**config.mk**
```make
export PLATFORM = asap7
export DESIGN_NAME = cfu_mac
export DESIGN_NICKNAME = d
export VERILOG_FILES = /design/src/rtl/cfu_mac.sv
export SDC_FILE = /design/constraint.sdc
export NUM_CORES = 1
export LEC_CHECK = 0
export ABC_AREA = 1
export BUFFER_PORTS_ARGS = -buffer_cell BUFx2_ASAP7_75t_R
export CAP_MARGIN = 5
export CORE_ASPECT_RATIO = 0.75
export CORE_MARGIN = 1.5
export CORE_UTILIZATION = 40
export CORNER = BC
export CTS_BUF_LIST = BUFx16f_ASAP7_75t_R
export DETAILED_ROUTE_END_ITERATION = 10
export SETUP_SLACK_MARGIN = 20.0
export SYNTH_ARGS = -nofsm -noshare
export SYNTH_HDL_FRONTEND = slang
export SYNTH_SLANG_ARGS = --single-unit
```
**constraint.sdc**
```tcl
# times in ps, capacitances in fF
create_clock -name clk_i -period 910 [get_ports clk_i]
set_clock_uncertainty 5 [all_clocks]
set_input_delay 45.5 -clock clk_i [delete_from_list [all_inputs] [get_ports clk_i]]
set_output_delay 45.5 -clock clk_i [all_outputs]
set_load 1 [all_outputs]
```
**src/rtl/cfu_mac.sv**
```systemverilog
// cfu_mac: packed-lane SIMD ops plus a bank of dot-product accumulators for the CFU slot.
// Single-cycle ops resolve combinationally; DOT holds the pipeline for MUL_LAT cycles.
module cfu_mac #(
   parameter int unsigned XLEN    = 32,
   parameter int unsigned LANE_W  = 8,
   parameter int unsigned NACC    = 4,
   parameter int unsigned MUL_LAT = 2
) (
   input  logic            clk_i,
   input  logic            rst_i,
   input  logic            en_i,
   input  logic [2:0]      funct3_i,
   input  logic [6:0]      funct7_i,
   input  logic [XLEN-1:0] src1_i,
   input  logic [XLEN-1:0] src2_i,
   output logic            stall_o,
   output logic [XLEN-1:0] rslt_o
);

   localparam int unsigned LANES = XLEN / LANE_W;
   localparam int unsigned IDXW  = (NACC > 1) ? $clog2(NACC) : 1;
   localparam int unsigned PW    = 2 * LANE_W;
   localparam int unsigned SW    = (PW > XLEN) ? PW : XLEN;
   // IDLE supplies the first stall cycle, so BUSY only needs MUL_LAT-1 cycles.
   localparam logic [3:0]  CntInit = (MUL_LAT >= 2) ? 4'(MUL_LAT - 2) : 4'd0;

   localparam logic [2:0] OpOr     = 3'd0;
   localparam logic [2:0] OpPadd   = 3'd1;
   localparam logic [2:0] OpPsat   = 3'd2;
   localparam logic [2:0] OpDot    = 3'd3;
   localparam logic [2:0] OpAccRd  = 3'd4;
   localparam logic [2:0] OpAccClr = 3'd5;

   typedef enum logic [1:0] {StIdle, StBusy, StDone} state_e;

   state_e            r_state, w_state_d;
   logic [3:0]        r_cnt, w_cnt_d;
   logic [XLEN-1:0]   r_src1, r_src2;
   logic [IDXW-1:0]   r_idx;
   logic [XLEN-1:0]   r_acc [NACC];

   logic [IDXW-1:0]   w_idx;
   logic              w_capture;
   logic              w_acc_we;
   logic [IDXW-1:0]   w_acc_widx;
   logic [XLEN-1:0]   w_acc_wdata;
   logic [XLEN-1:0]   w_padd, w_psat, w_dot;
   logic [LANE_W-1:0] w_la, w_lb;
   logic [LANE_W:0]   w_usum, w_ssum;
   logic signed [LANE_W-1:0] w_pa, w_pb;
   logic signed [PW-1:0]     w_prod;
   logic signed [SW-1:0]     w_prod_ext, w_sum_wide;
   logic              w_unused_f7;

   assign w_idx       = funct7_i[IDXW-1:0];
   assign w_unused_f7 = ^funct7_i;

   // Per-lane wrapping add and signed saturating add on the live operands.
   always_comb begin
      w_padd = '0;
      w_psat = '0;
      w_la   = '0;
      w_lb   = '0;
      w_usum = '0;
      w_ssum = '0;
      for (int l = 0; l < LANES; l++) begin
         w_la   = src1_i[l*LANE_W +: LANE_W];
         w_lb   = src2_i[l*LANE_W +: LANE_W];
         w_usum = {1'b0, w_la} + {1'b0, w_lb};
         w_ssum = {w_la[LANE_W-1], w_la} + {w_lb[LANE_W-1], w_lb};
         w_padd[l*LANE_W +: LANE_W] = w_usum[LANE_W-1:0];
         // Overflow when the extra sign bit disagrees with the lane sign bit.
         if (w_ssum[LANE_W] != w_ssum[LANE_W-1]) begin
            w_psat[l*LANE_W +: LANE_W] = w_ssum[LANE_W] ? {1'b1, {(LANE_W-1){1'b0}}}
                                                        : {1'b0, {(LANE_W-1){1'b1}}};
         end else begin
            w_psat[l*LANE_W +: LANE_W] = w_ssum[LANE_W-1:0];
         end
      end
   end

   // Signed dot product of the captured operands, sign-extended and summed modulo 2^XLEN.
   always_comb begin
      w_sum_wide = '0;
      w_pa       = '0;
      w_pb       = '0;
      w_prod     = '0;
      w_prod_ext = '0;
      for (int l = 0; l < LANES; l++) begin
         w_pa       = r_src1[l*LANE_W +: LANE_W];
         w_pb       = r_src2[l*LANE_W +: LANE_W];
         w_prod     = w_pa * w_pb;
         w_prod_ext = w_prod;
         w_sum_wide = w_sum_wide + w_prod_ext;
      end
      w_dot = w_sum_wide[XLEN-1:0];
   end

   // Opcode decode, DOT sequencing and accumulator write request.
   always_comb begin
      w_state_d   = r_state;
      w_cnt_d     = r_cnt;
      stall_o     = 1'b0;
      rslt_o      = '0;
      w_capture   = 1'b0;
      w_acc_we    = 1'b0;
      w_acc_widx  = w_idx;
      w_acc_wdata = '0;
      unique case (r_state)
         StIdle: begin
            if (en_i) begin
               case (funct3_i)
                  OpOr:     rslt_o = src1_i | src2_i;
                  OpPadd:   rslt_o = w_padd;
                  OpPsat:   rslt_o = w_psat;
                  OpDot: begin
                     stall_o   = 1'b1;
                     w_capture = 1'b1;
                     w_cnt_d   = CntInit;
                     w_state_d = (MUL_LAT <= 1) ? StDone : StBusy;
                  end
                  OpAccRd:  rslt_o = r_acc[w_idx];
                  OpAccClr: begin
                     rslt_o      = r_acc[w_idx];
                     w_acc_we    = 1'b1;
                     w_acc_wdata = '0;
                  end
                  default:  rslt_o = '0;
               endcase
            end
         end
         StBusy: begin
            if (!en_i) begin
               w_state_d = StIdle;
            end else begin
               stall_o = 1'b1;
               if (r_cnt == 4'd0) begin
                  w_state_d = StDone;
               end else begin
                  w_cnt_d = r_cnt - 4'd1;
               end
            end
         end
         StDone: begin
            w_state_d = StIdle;
            if (en_i) begin
               rslt_o      = r_acc[r_idx] + w_dot;
               w_acc_we    = 1'b1;
               w_acc_widx  = r_idx;
               w_acc_wdata = r_acc[r_idx] + w_dot;
            end
         end
         default: w_state_d = StIdle;
      endcase
   end

   // State, captured operands and accumulator bank; reset clears everything.
   always_ff @(posedge clk_i) begin
      if (rst_i) begin
         r_state <= StIdle;
         r_cnt   <= 4'd0;
         r_src1  <= '0;
         r_src2  <= '0;
         r_idx   <= '0;
         for (int i = 0; i < NACC; i++) begin
            r_acc[i] <= '0;
         end
      end else begin
         r_state <= w_state_d;
         r_cnt   <= w_cnt_d;
         if (w_capture) begin
            r_src1 <= src1_i;
            r_src2 <= src2_i;
            r_idx  <= w_idx;
         end
         if (w_acc_we) begin
            r_acc[w_acc_widx] <= w_acc_wdata;
         end
      end
   end

endmodule

```
== Yosys cells after proc, flatten, opt, wreduce, memory -nomap -nowiden ==
Memory sizes are Yosys's and may differ from the RTL's. A register that Yosys moved wholly into a read port is not among the register bits.
Index checks and enable logic that the tools add are counted.
Cells by class
  equal/unequal tests: 16
  bitwise logic cells: 1
  multipliers: 4
  add/subtract/negate cells: 13
  reduce and logical (&&, ||, !) cells: 8
  muxes and demuxes: 43
Operators with widths (count)
  $mux 32: 4
  $pmux 32 s4: 1
  $mul 8x8->16: 4
  $mux 8: 8
  $pmux 32 s2: 1
  $add 8x8->9: 4
  $add 32x32->32: 1
  $add 8x8->8: 4
  $or 32x32->32: 1
  $reduce_or 32->1: 1
  $add 18x16->19: 1
  $add 17x16->18: 1
  $mux 2: 9
  $add 16x16->17: 1
  $mux 4: 4
  $mux 1: 12
  $pmux 4 s2: 1
  $eq 3x2->1 const B: 2
  $eq 3x3->1 const B: 2
  $ne 2x2->1 const B: 3
  $reduce_and 5->1: 1
  $logic_not 4->1: 1
  $ne 1x1->1: 4
  $pmux 1 s2: 2
  other kinds (12): 12
Storage, ports and cells
  output and inout port bits: 33
  register bits: 72
  logic and storage cells: 91
  RAM bits: 128
  bits of input ports: 77
  memories: 1
Memory list
  r_acc: words 4, bits a word 32, rd ports 2, clocked after memory_dff 1, write ports 4, RTL line 40  | logic [XLEN-1:0] r_acc [NACC];

== Longest topological paths before layout ==
Gate-level depths: netlist of the first run.
  word-level depth: 9
  depth in mapped cells: 41
  gate-level depth less buffers: 40

== Worst setup path after synthesis of the first run ==
OpenSTA, ideal clock, no wires.
  path type: register to output
  start point: register r_src2[8]
  end point: output port rslt_o[25]
  arrival time: 831.7 ps
  required time: 859.5 ps
  cell stages (with the launch flop): 37
  path buffers: 2
  slack: 27.8 ps
  path through: DFFHQNx1 > BUFx2 > NOR2x1 > AND2x2 > INVx1 > NAND2x1 > XNOR2x2 > FAx1 > XOR2x2 > FAx1 > INVx1 > FAx1 > INVx1 > FAx1 > INVx1 > FAx1 > INVx1 > FAx1 > AND2x2 > NOR2x1 > AND2x2 > AND2x2 > INVx1 > OA21x2 > INVx1 > OAI21x1 > NAND2x2 > BUFx12f > XOR2x1 > NAND2x1 > OAI21x1 > AOI21x1 > NAND2x2 > AOI21x1 > OR2x2 > NAND2x2 > NAND2x2
Between the ends
  longest elaborated chain between the ends: 7
RTL lines
  from (decl): RTL line 38  | logic [XLEN-1:0] r_src1, r_src2;
  from (signal assigned): RTL line 173  | r_src2 <= src2_i;
  $mul 8x8->16: RTL line 92  | w_prod = w_pa * w_pb;
  $add 16x16->17: RTL line 94  | w_sum_wide = w_sum_wide + w_prod_ext;
  $add 17x16->18: RTL line 94
  $add 18x16->19: RTL line 94
  $add 32x32->32
  $mux 32: RTL line 146  | if (en_i) begin
  $pmux 32 s2: RTL line 109  | unique case (r_state)
  to (decl): RTL line 17  | output logic [XLEN-1:0] rslt_o
Every way passes these cells.

== Worst setup path in the final report of the first run ==
  start point: register r_src2[3]
  end point: output port rslt_o[18]
The elaborated chain is that of the path after synthesis.

==> reports/qor.yml, run 1 <==
status: "finished, violations left"
violations: "negative setup slack"
syn_to_final_growth_pct: 11.30
layout_setup_ws_ps: -25.04
syn_inst: 3312
layout_common_cells: "INVx1, NOR2x1, AO21x1"
cts.sinks: 202
slew_viol_final: 0
grt_use_total_pct: 11.20
m3_usage_pct: 20.22
synth_nets: 3683
rows: 96
slowest_delay_ps: 44
finalSetupTns_ps: -318.3
start_util_pct: 40.50
async_reset_ff_share_pct: 0
drt_iter0_drc: 595
comb_power_share_pct: 40.4
relSlewSlack_pct: 28.96
gr-max-usage-layer: "M2"
power_mw: 1.149
port_buffers: 104
core-area_um2: 904.2
seq_power_share_pct: 30.1
cp_max_fo: 4
avgViaCountPerCell: 7.492
peakVddDrop_mv: 1.990
worst_pin_slew_ps: 227.3
grt_pass1_vias: 24600
yosysSeqAreaShare_pct: 16.08
drt_wl_total_mm: 10.50
clock_latency_ps: 59
die_x_um: 37.94
wl_m4_mm: 1.567
grt_start_max_net_pins: 67
p_sw_uw: 417.2
ys_ff_latch: 202
p_leak_nw: 303.2
numCtsBuffers: 14
worstSetupStartpointType: "flop"
wl_per_cell_um: 2.734
nNetsFinal: 3961
cts_htree_levels: 1
worst_ep_arrival_time_ps: 885
power_switching_share_pct: 36.32
max_freq_mhz: 1069
cts-root-buf: "BUFx16f"
avgSynthCellArea_um2: 0.1106
cts_tree: "built"
p_clk_share_pct: 29.4
worst_setup_path_end_kind: "primary output"
vias: 28760
first_pass_iters: 5
p_int_uw: 731.3
place.gp.congestion: 0.6228
yosysWarnings: 1
route.m3.wl_mm: 4.630
clockBufferDepth: 3
yosysUniqueCellTypes: 42
ioPinCount: 110
timing.final.crit_share_pct: 102.8
critPathSlowestCell: "DFFHQNx2"
criticalPathCategory: "flop to primary output"
drt-m2-wl_mm: 4.138
layout_commonest_cell: "INVx1"
synthFlopType: "DFFHQNx1"
hp-class: "input port to flop"
rsz0062_at_grt: "true"
clk_pin_slew_ps: 13
holdWs_ps: 4.189
p_per_area_mw_per_mm2: 2818
antennaDiodeCount: 0
grt_pass1_wl_mm: 15.31
pre_cts_ws_ps: -11.04
fin_crit_ps: 935.0
ant_nets: 0
hold_viol: 0
r2r_setup_slack_ps: 36
use_m4_pct: 4.363
use_m2_pct: 29.42
hpwlAfterDp_mm: 8.413
overflow: 0
drive_gt1_share_pct: 31.27
die_h_um: 29.20
setup_viol: 17
drc: 0
netlist_area_um2: 366.2
die-area_mm2: 0.001108
maxCapViolCount: 0
required_ps: 860
registers in the layout, summed over array words and instances (netlist names), named ones only:
signal and count:
r_src2 32, r_cnt 4, r_state 2, r_src1 32, r_acc 128, r_idx 2
kinds of logic (layout without fill, tap and decap cells):
logic type / count (synthesis) / count (layout) / share of synthesized area (%)
AOI/OAI and AO/OA: 854 / 854 / 24.96
adders and majority gates: 305 / 305 / 16.78
buffers and inverters: 918 / 1203 / 12.62
xor gates and xnor gates: 187 / 187 / 8.214
DFF: 202 / 202 / 16.08
and+or+nand+nor: 846 / 847 / 21.34
critical path: cells and delay by family, from the launching register on:
kind | cells | cell delay [ps]
XOR/XNOR | 1 | 27
AND/OR/NAND/NOR | 13 | 186
adder cells (fa/ha/maj) | 7 | 248
flip-flops | 1 | 44
buffers and inverters | 14 | 200
AO/OA/AOI/OAI | 7 | 113
routing by layer:
metal	up-vias	share of wire (%)
M1	10150	-
M2	16330	39
M3	2139	44
M4	133	15
M5	5	1.5
M6	0	0.067
M7	-	0
cell usage after synthesis (19+ instances only):
master	instances	area [µm²]
INVx1	746	32.63
NOR2x1	388	33.94
AO21x1	310	27.12
FAx1	294	60.01
DFFHQNx1	202	58.90
NAND2x1	200	17.50
XOR2x2	157	25.18
OA21x2	155	15.82
OAI21x1	142	16.56
BUFx2	138	10.06
AND2x2	114	9.973
AOI21x1	75	8.748
OAI22x1	65	9.477
AND3x1	43	3.762
AO32x1	39	4.549
OR2x2	33	2.887
OA211x2	29	3.383
NAND3x1	24	3.849
XNOR2x2	24	3.849
NAND2x2	19	2.770
OA22x2	19	2.770
power groups by stage:
stage,combinational (mW),clock (mW),sequential (mW)
6_report,0.464,0.338,0.346
5_1_grt,0.482,0.350,0.346
4_1_cts,0.443,0.339,0.347
3_5_place_dp,0.412,0,0.357
3_3_place_gp,0.411,0,0.357
2_1_floorplan,0.338,0,0.353
path summary, 6_finish.rpt:
| kind | startpoint | end | cells after the start |
|---|---|---|---|
| max | r_src2[3] | rslt_o[18] | 42 |
| min | src1_i[1] | r_src1[1] | 2 |
| max reg2reg | r_src2[3] | r_acc[2][20] | 44 |
| min reg2reg | r_idx[0] | flop | 1 |
metrics by stage:
step                      util [%]  std cells  instance area, µm²
after detailed placement     42.24       3653               381.9
after floorplan                  -       3312               366.2
after global placement       42.24       3653               381.9
after global routing         45.08       3839               407.6
final                        45.08       3839               407.6
after CTS                    44.24       3782               400.0
what timing repair did:
action	in CTS	in global routing
pin swaps	132	115
hold endpoints to repair	35	0
hold buffers	35	0
setup buffers	69	57
endpoints found under the setup margin	73	79
cloned	1	0
gates resized for setup	87	59
final cells by class:
type / count / area, µm²
clock buffer: 19 / 6.094
clock inverter: 5 / 0.4811
fill: 4798 / 496.6
inverter: 757 / 33.83
multi-input combinational: 2193 / 264.0
sequential: 202 / 59.12
tap: 241 / 7.028
timing repair buffer: 422 / 37.02
(Power assumes the default switching activity.)
==> run 2, diff against run 1 <==
- ABC_AREA: 1 -> unset
==> reports/qor.yml, run 2 <==
syn_to_final_growth_pct: 8.913  # was 11.30%
status: "finished, violations left"  # unchanged
die_x_um: 37.81  # was 37.94 µm
yosysWarnings: 1  # unchanged
regMostFlops: "r_acc"  # unchanged
drive_gt1_share_pct: 37.75  # was 31.27%
yosysSeqAreaShare_pct: 16.20  # was 16.08%
grt_pass1_wl_mm: 14.22  # was 15.31 mm
ioPinCount: 110  # unchanged
peakVddDrop_mv: 1.667  # was 1.990 mV
drc: 0  # unchanged
cts-root-buf: "BUFx16f"  # unchanged
finalSetupTns_ps: -920.9  # was -318.3 ps
rows: 96  # unchanged
synthFlopType: "DFFHQNx1"  # unchanged
drt_iter0_drc: 818  # was 595
synth_top_area_share_pct: 16.51  # was 16.39%
cp_max_fo: 6  # was 4
yosysTopAreaCell: "FAx1"  # unchanged
holdWs_ps: 7.371  # was 4.189 ps
cts.sinks: 202  # unchanged
avgViaCountPerCell: 7.662  # was 7.492
largest_reg_flops: 128  # unchanged
yosysMostFrequentCell: "INVx1"  # unchanged
p_per_area_mw_per_mm2: 2898  # was 2818 mW/mm²
avgSynthCellArea_um2: 0.1135  # was 0.1106 µm²
slew_viol_final: 40  # was 0
critPathSlowestCell: "FAx1"  # was DFFHQNx2
grt_use_total_pct: 10.24  # was 11.20%
wl_m4_mm: 1.330  # was 1.567 mm
die-area_mm2: 0.001100  # was 0.001108 mm²
worst_setup_path_end_kind: "primary output"  # unchanged
hold_viol: 0  # unchanged
postLayoutCellArea_um2: 395.9  # was 407.6 µm²
drt-m2-wl_mm: 4.134  # was 4.138 mm
grt_pass1_vias: 23870  # was 24.60k
port_buffers: 104  # unchanged
clockBufferDepth: 3  # unchanged
synth_area_leaders: "FAx1, DFFHQNx1, XNOR2x2"  # was FAx1, DFFHQNx1, NOR2x1
r2r_setup_slack_ps: -1  # was 36 ps
die_h_um: 29.11  # was 29.20 µm
cts_htree_levels: 1  # unchanged
violations: "max-slew violations, negative setup slack"  # was negative setup slack
first_pass_iters: 5  # unchanged
rsz0062_at_grt: "true"  # unchanged
syn_inst: 3202  # was 3312
worst_ep_arrival_time_ps: 936  # was 885 ps
p_leak_nw: 311.8  # was 303.2 nW
synth_common_cells: "INVx1, FAx1, NOR2x1, NAND2x1, DFFHQNx1"  # was INVx1, NOR2x1, AO21x1, FAx1, DFFHQNx1
vias: 27970  # was 28.76k
nNetsFinal: 3773  # was 3961
cts_tree: "built"  # unchanged
worst_pin_slew_ps: 351.6  # was 227.3 ps
place.gp.congestion: 0.6087  # was 0.6228
relSlewSlack_pct: -9.862  # was 28.96%
worstSetupStartpointType: "flop"  # unchanged
synth_nets: 3573  # was 3683
layout_common_cells: "INVx1, FAx1, NOR2x1"  # was INVx1, NOR2x1, AO21x1
maxCapViolCount: 0  # unchanged
slowest_delay_ps: 52  # was 44 ps
layout_commonest_cell: "INVx1"  # unchanged
wl_per_cell_um: 2.640  # was 2.734 µm
hpwlAfterDp_mm: 7.697  # was 8.413 mm
timing.final.crit_share_pct: 108.4  # was 102.8%
fin_crit_ps: 986.0  # was 935.0 ps
hp-class: "input port to flop"  # unchanged
power_mw: 1.147  # was 1.149 mW
netlist_area_um2: 363.5  # was 366.2 µm²
cp_common_cell: "FAx1"
clock_latency_ps: 59  # about the same
clk_pin_slew_ps: 15  # was 13 ps
layout_setup_ws_ps: -76.05  # was -25.04 ps
numCtsBuffers: 13  # was 14
core-area_um2: 901.4  # was 904.2 µm²
ys_ff_latch: 202  # unchanged
overflow: 0  # unchanged
antennaDiodeCount: 0  # unchanged
async_reset_ff_share_pct: 0  # unchanged
yosysUniqueCellTypes: 49  # was 42
required_ps: 860  # about the same
drt_wl_total_mm: 9.637  # was 10.50 mm
route.m3.wl_mm: 4.057  # was 4.630 mm
setup_viol: 17  # unchanged
max_freq_mhz: 1014  # was 1069 MHz
grt_start_max_net_pins: 93  # was 67
ant_nets: 0  # unchanged
place_area_um2: 384.4  # was 381.9 µm²
pre_cts_ws_ps: -18.43  # was -11.04 ps
start_util_pct: 40.33  # was 40.50%
top_regs: "r_acc x128, r_src1 x32, r_src2 x32"  # unchanged
criticalPathCategory: "flop to primary output"  # unchanged
-- run 2: per-stage QoR --
step / instances / utilization (%)
CTS: 3621 / 43.53
global placement: 3573 / 42.64
finish: 3650 / 43.92
floorplan: 3202 / -
global route: 3650 / 43.92
detailed placement: 3573 / 42.64
-- run 2: cell type report --
| class | count | area [µm²] |
|---|---|---|
| clock inverters | 9 | 1.268 |
| clock buffers | 13 | 4.170 |
| flip-flops and latches | 202 | 58.98 |
| fillers | 4755 | 505.5 |
| multi-input cells | 2187 | 263.5 |
| well taps | 241 | 7.028 |
| inverters | 613 | 26.89 |
| repair buffers | 385 | 34.03 |
-- run 2: critical path: cells and delay by family (launching register included) --
| family | cells | cell delay (ps) |
|---|---|---|
| flops | 1 | 48 |
| buf+inv | 10 | 136 |
| simple gates | 4 | 88 |
| compound gates | 12 | 236 |
| fa+ha+maj | 9 | 314 |
| xor+xnor | 2 | 47 |
-- run 2: per-layer routing --
| metal | vias up | share of wire, % | GRT usage [%] |
|---|---|---|---|
| M7 | - | 0 | 0 |
| M6 | 0 | 0 | 0 |
| M5 | 4 | 1.2 | 0.7783 |
| M4 | 118 | 14 | 3.420 |
| M3 | 1873 | 42 | 17.65 |
| M2 | 15990 | 43 | 28.53 |
| M1 | 9980 | - | - |
-- run 2: power breakdown --
group	switching [mW]	internal [mW]
registers	0.00849	0.343
clock network	0.143	0.138
logic	0.256	0.259
-- run 2: path summary, 6_finish.rpt --
path | start | to | cells past startpoint
setup / recovery | r_src2[24] | rslt_o[30] | 37
hold / removal | src1_i[28] | r_src1[28] | 2
hold reg to reg | r_acc[3][26] | r_acc[3][26] | 1
setup reg to reg | r_src2[24] | r_acc[3][28] | 38
-- run 2: logic make-up (layout without fill, tap and decap cells) --
| kind of cell | Yosys count | count (layout) | share of synthesized area (%) |
|---|---|---|---|
| and+or+nand+nor | 887 | 887 | 21.86 |
| buffers and inverters | 813 | 1020 | 11.47 |
| AOI/OAI and AO/OA | 727 | 727 | 21.97 |
| adders and majority gates | 337 | 337 | 18.06 |
| xor gates and xnor gates | 236 | 236 | 10.44 |
| DFF | 202 | 202 | 16.20 |
-- run 2: repair_timing --
action                                  4_1_cts  5_1_grt
pin swaps                                    38       89
endpoints found under the hold margin        11        0
hold buffers                                 11        0
resized for setup                            18       32
endpoints found under the setup margin       31       73
setup buffers                                15       29
==> run 3, diff against run 2 <==
- REMOVE_ABC_BUFFERS: unset -> 1
==> reports/qor.yml, run 3 (synthesized netlist as in run 2, its figures left out) <==
crit_family: "adder cells"  # unchanged
critPathSlowestCell: "DFFHQNx2"  # was FAx1
gr-max-usage-layer: "M2"  # unchanged
holdWs_ps: 7.376  # was 7.371 ps
setup_viol: 18  # was 17
drive_gt1_share_pct: 38.09  # was 37.75%
worst_ep_arrival_time_ps: 935  # was 936 ps
syn_to_final_growth_pct: 9.651  # was 8.913%
core-area_um2: 901.4  # unchanged
vias: 28020  # was 27.97k
top_regs: "r_acc x128, r_src1 x32, r_src2 x32"  # unchanged
p_per_area_mw_per_mm2: 2920  # was 2898 mW/mm²
clockBufferDepth: 3  # unchanged
status: "finished, violations left"  # unchanged
final_util_pct: 44.22  # was 43.92%
violations: "negative setup slack"  # was max-slew violations, negative setup slack
use_m4_pct: 3.251  # was 3.420%
timing.final.crit_share_pct: 108.3  # was 108.4%
die_x_um: 37.81  # unchanged
start_util_pct: 40.33  # unchanged
critical_path_buf_inv_count: 11  # was 10
clk_pin_slew_ps: 14  # was 15 ps
rsz0062_at_grt: "true"  # unchanged
worst_pin_slew_ps: 315.7  # was 351.6 ps
relSlewSlack_pct: 1.332  # was -9.862%
cts_tree: "built"  # unchanged
fin_crit_ps: 985.2  # was 986.0 ps
hold_end: "r_src2[4]"  # was r_src1[28]
avgViaCountPerCell: 7.626  # was 7.662
holdPathStages: 2  # unchanged
die-area_mm2: 0.001100  # unchanged
ioPinCount: 110  # unchanged
cp_max_fo: 4  # was 6
required_ps: 860  # about the same
m3_usage_pct: 17.34  # was 17.65%
crit_start: "r_src2[3]"  # was r_src2[24]
r2r_setup_slack_ps: -2  # was -1 ps
maxCapViolCount: 0  # unchanged
worstSetupStartpointType: "flop"  # unchanged
die_h_um: 29.11  # unchanged
grt_pass1_vias: 23990  # was 23.87k
drt_wl_total_mm: 9.559  # was 9.637 mm
slowest_delay_ps: 53  # was 52 ps
regMostFlops: "r_acc"  # unchanged
cts_htree_levels: 1  # unchanged
drt_iter0_drc: 686  # was 818
slew_viol_final: 0  # was 40
first_pass_iters: 5  # unchanged
numCtsBuffers: 13  # unchanged
clock_latency_ps: 57  # was 59 ps
nFillCells: 4659  # was 4755
cts.sinks: 202  # unchanged
wl_per_cell_um: 2.601  # was 2.640 µm
hp-class: "input port to flop"  # unchanged
p_leak_nw: 316.7  # was 311.8 nW
worst_setup_path_end_kind: "primary output"  # unchanged
place.gp.congestion: 0.6038  # was 0.6087
cp_common_cell: "FAx1"  # unchanged
overflow: 0  # unchanged
rows: 96  # unchanged
reg2reg_to: "r_acc[3][28]"  # unchanged
hpwlAfterDp_mm: 7.551  # was 7.697 mm
hold_start: "src2_i[4]"  # was src1_i[28]
r2r-start: "r_src2[3]"  # was r_src2[24]
grt_pass1_wl_mm: 14.18  # was 14.22 mm
antennaDiodeCount: 0  # unchanged
layout_common_cells: "INVx1, FAx1, BUFx3"  # was INVx1, FAx1, NOR2x1
grt_use_total_pct: 10.14  # was 10.24%
grt_start_max_net_pins: 123  # was 93
criticalPathCategory: "flop to primary output"  # unchanged
r2r_cells: 40  # was 38
ant_nets: 0  # unchanged
cts-root-buf: "BUFx16f"  # unchanged
max_freq_mhz: 1015  # was 1014 MHz
layout_setup_ws_ps: -75.23  # was -76.05 ps
nNetsFinal: 3799  # was 3773
largest_reg_flops: 128  # unchanged
drc: 0  # unchanged
layout_commonest_cell: "INVx1"  # unchanged
port_buffers: 104  # unchanged
peakVddDrop_mv: 1.661  # was 1.667 mV
hold_viol: 0  # unchanged
use_m2_pct: 28.58  # was 28.53%
-- run 3: cell type report --
type                    instances  area [µm²]  share of cell area, %
repair buffers                411       36.68                  9.204
multi-input cells            2187       263.6                  66.14
clock buffers                  16       5.132                  1.288
flip-flops and latches        202       58.99                  14.80
inverters                     613       26.83                  6.731
well taps                     241       7.028                  1.763
clock inverters                 5      0.3062                0.07682
-- run 3: worst reg2reg max path, delay by kind of cell (launching register included) --
family                   cells  stage delay, ps
adder cells (fa/ha/maj)      8             262
buffers and inverters       12             184
AND/OR/NAND/NOR              9             172
AO/OA/AOI/OAI                8             153
XOR/XNOR                     3              74
flip-flops                   1              53
-- run 3: worst max path at each step --
stage | endpoint | slack, ps | depth (start not counted)
floorplan | rslt_o[30] | -46 | 32
finish | rslt_o[28] | -75 | 39
CTS | rslt_o[28] | -81 | 38
detailed placement | rslt_o[30] | -36 | 37
global placement | rslt_o[30] | -33 | 37
global route | rslt_o[28] | -106 | 39
-- run 3: per-stage QoR --
stage                     power, mW  area [µm²]  cells  TNS, ps  setup WS, ps
after CTS                     1.152       394.5   3641    -1085        -80.89
after floorplan              0.7396       348.6   3002   -453.9        -46.46
after global routing          1.193       398.6   3675    -1824        -105.5
after detailed placement     0.8561       385.9   3586   -319.8        -35.80
after global placement       0.8561       385.9   3586   -261.3        -33.37
final                         1.164       398.6   3675   -992.1        -75.23
-- run 3: what timing repair did --
action / CTS / global route
hold endpoints to repair: 15 / 0
hold buffers: 15 / 0
pin swaps: 46 / 83
endpoints found under the setup margin: 55 / 78
setup buffers: 19 / 34
cloned: 0 / 0
resized for setup: 13 / 32
-- run 3: layer usage --
layer	wire (µm)	part of all wire, %
M2	4165	44
M3	3997	42
M4	1292	14
M5	105	1.1
M6	0	0
M7	0	0
-- run 3: report_power, final --
| part | internal, mW | leakage, nW | switching [mW] |
|---|---|---|---|
| logic | 0.258 | 278 | 0.257 |
| clock network | 0.162 | 5.40 | 0.135 |
| registers | 0.343 | 33.5 | 0.00833 |
| total | 0.763 | 317 | 0.400 |
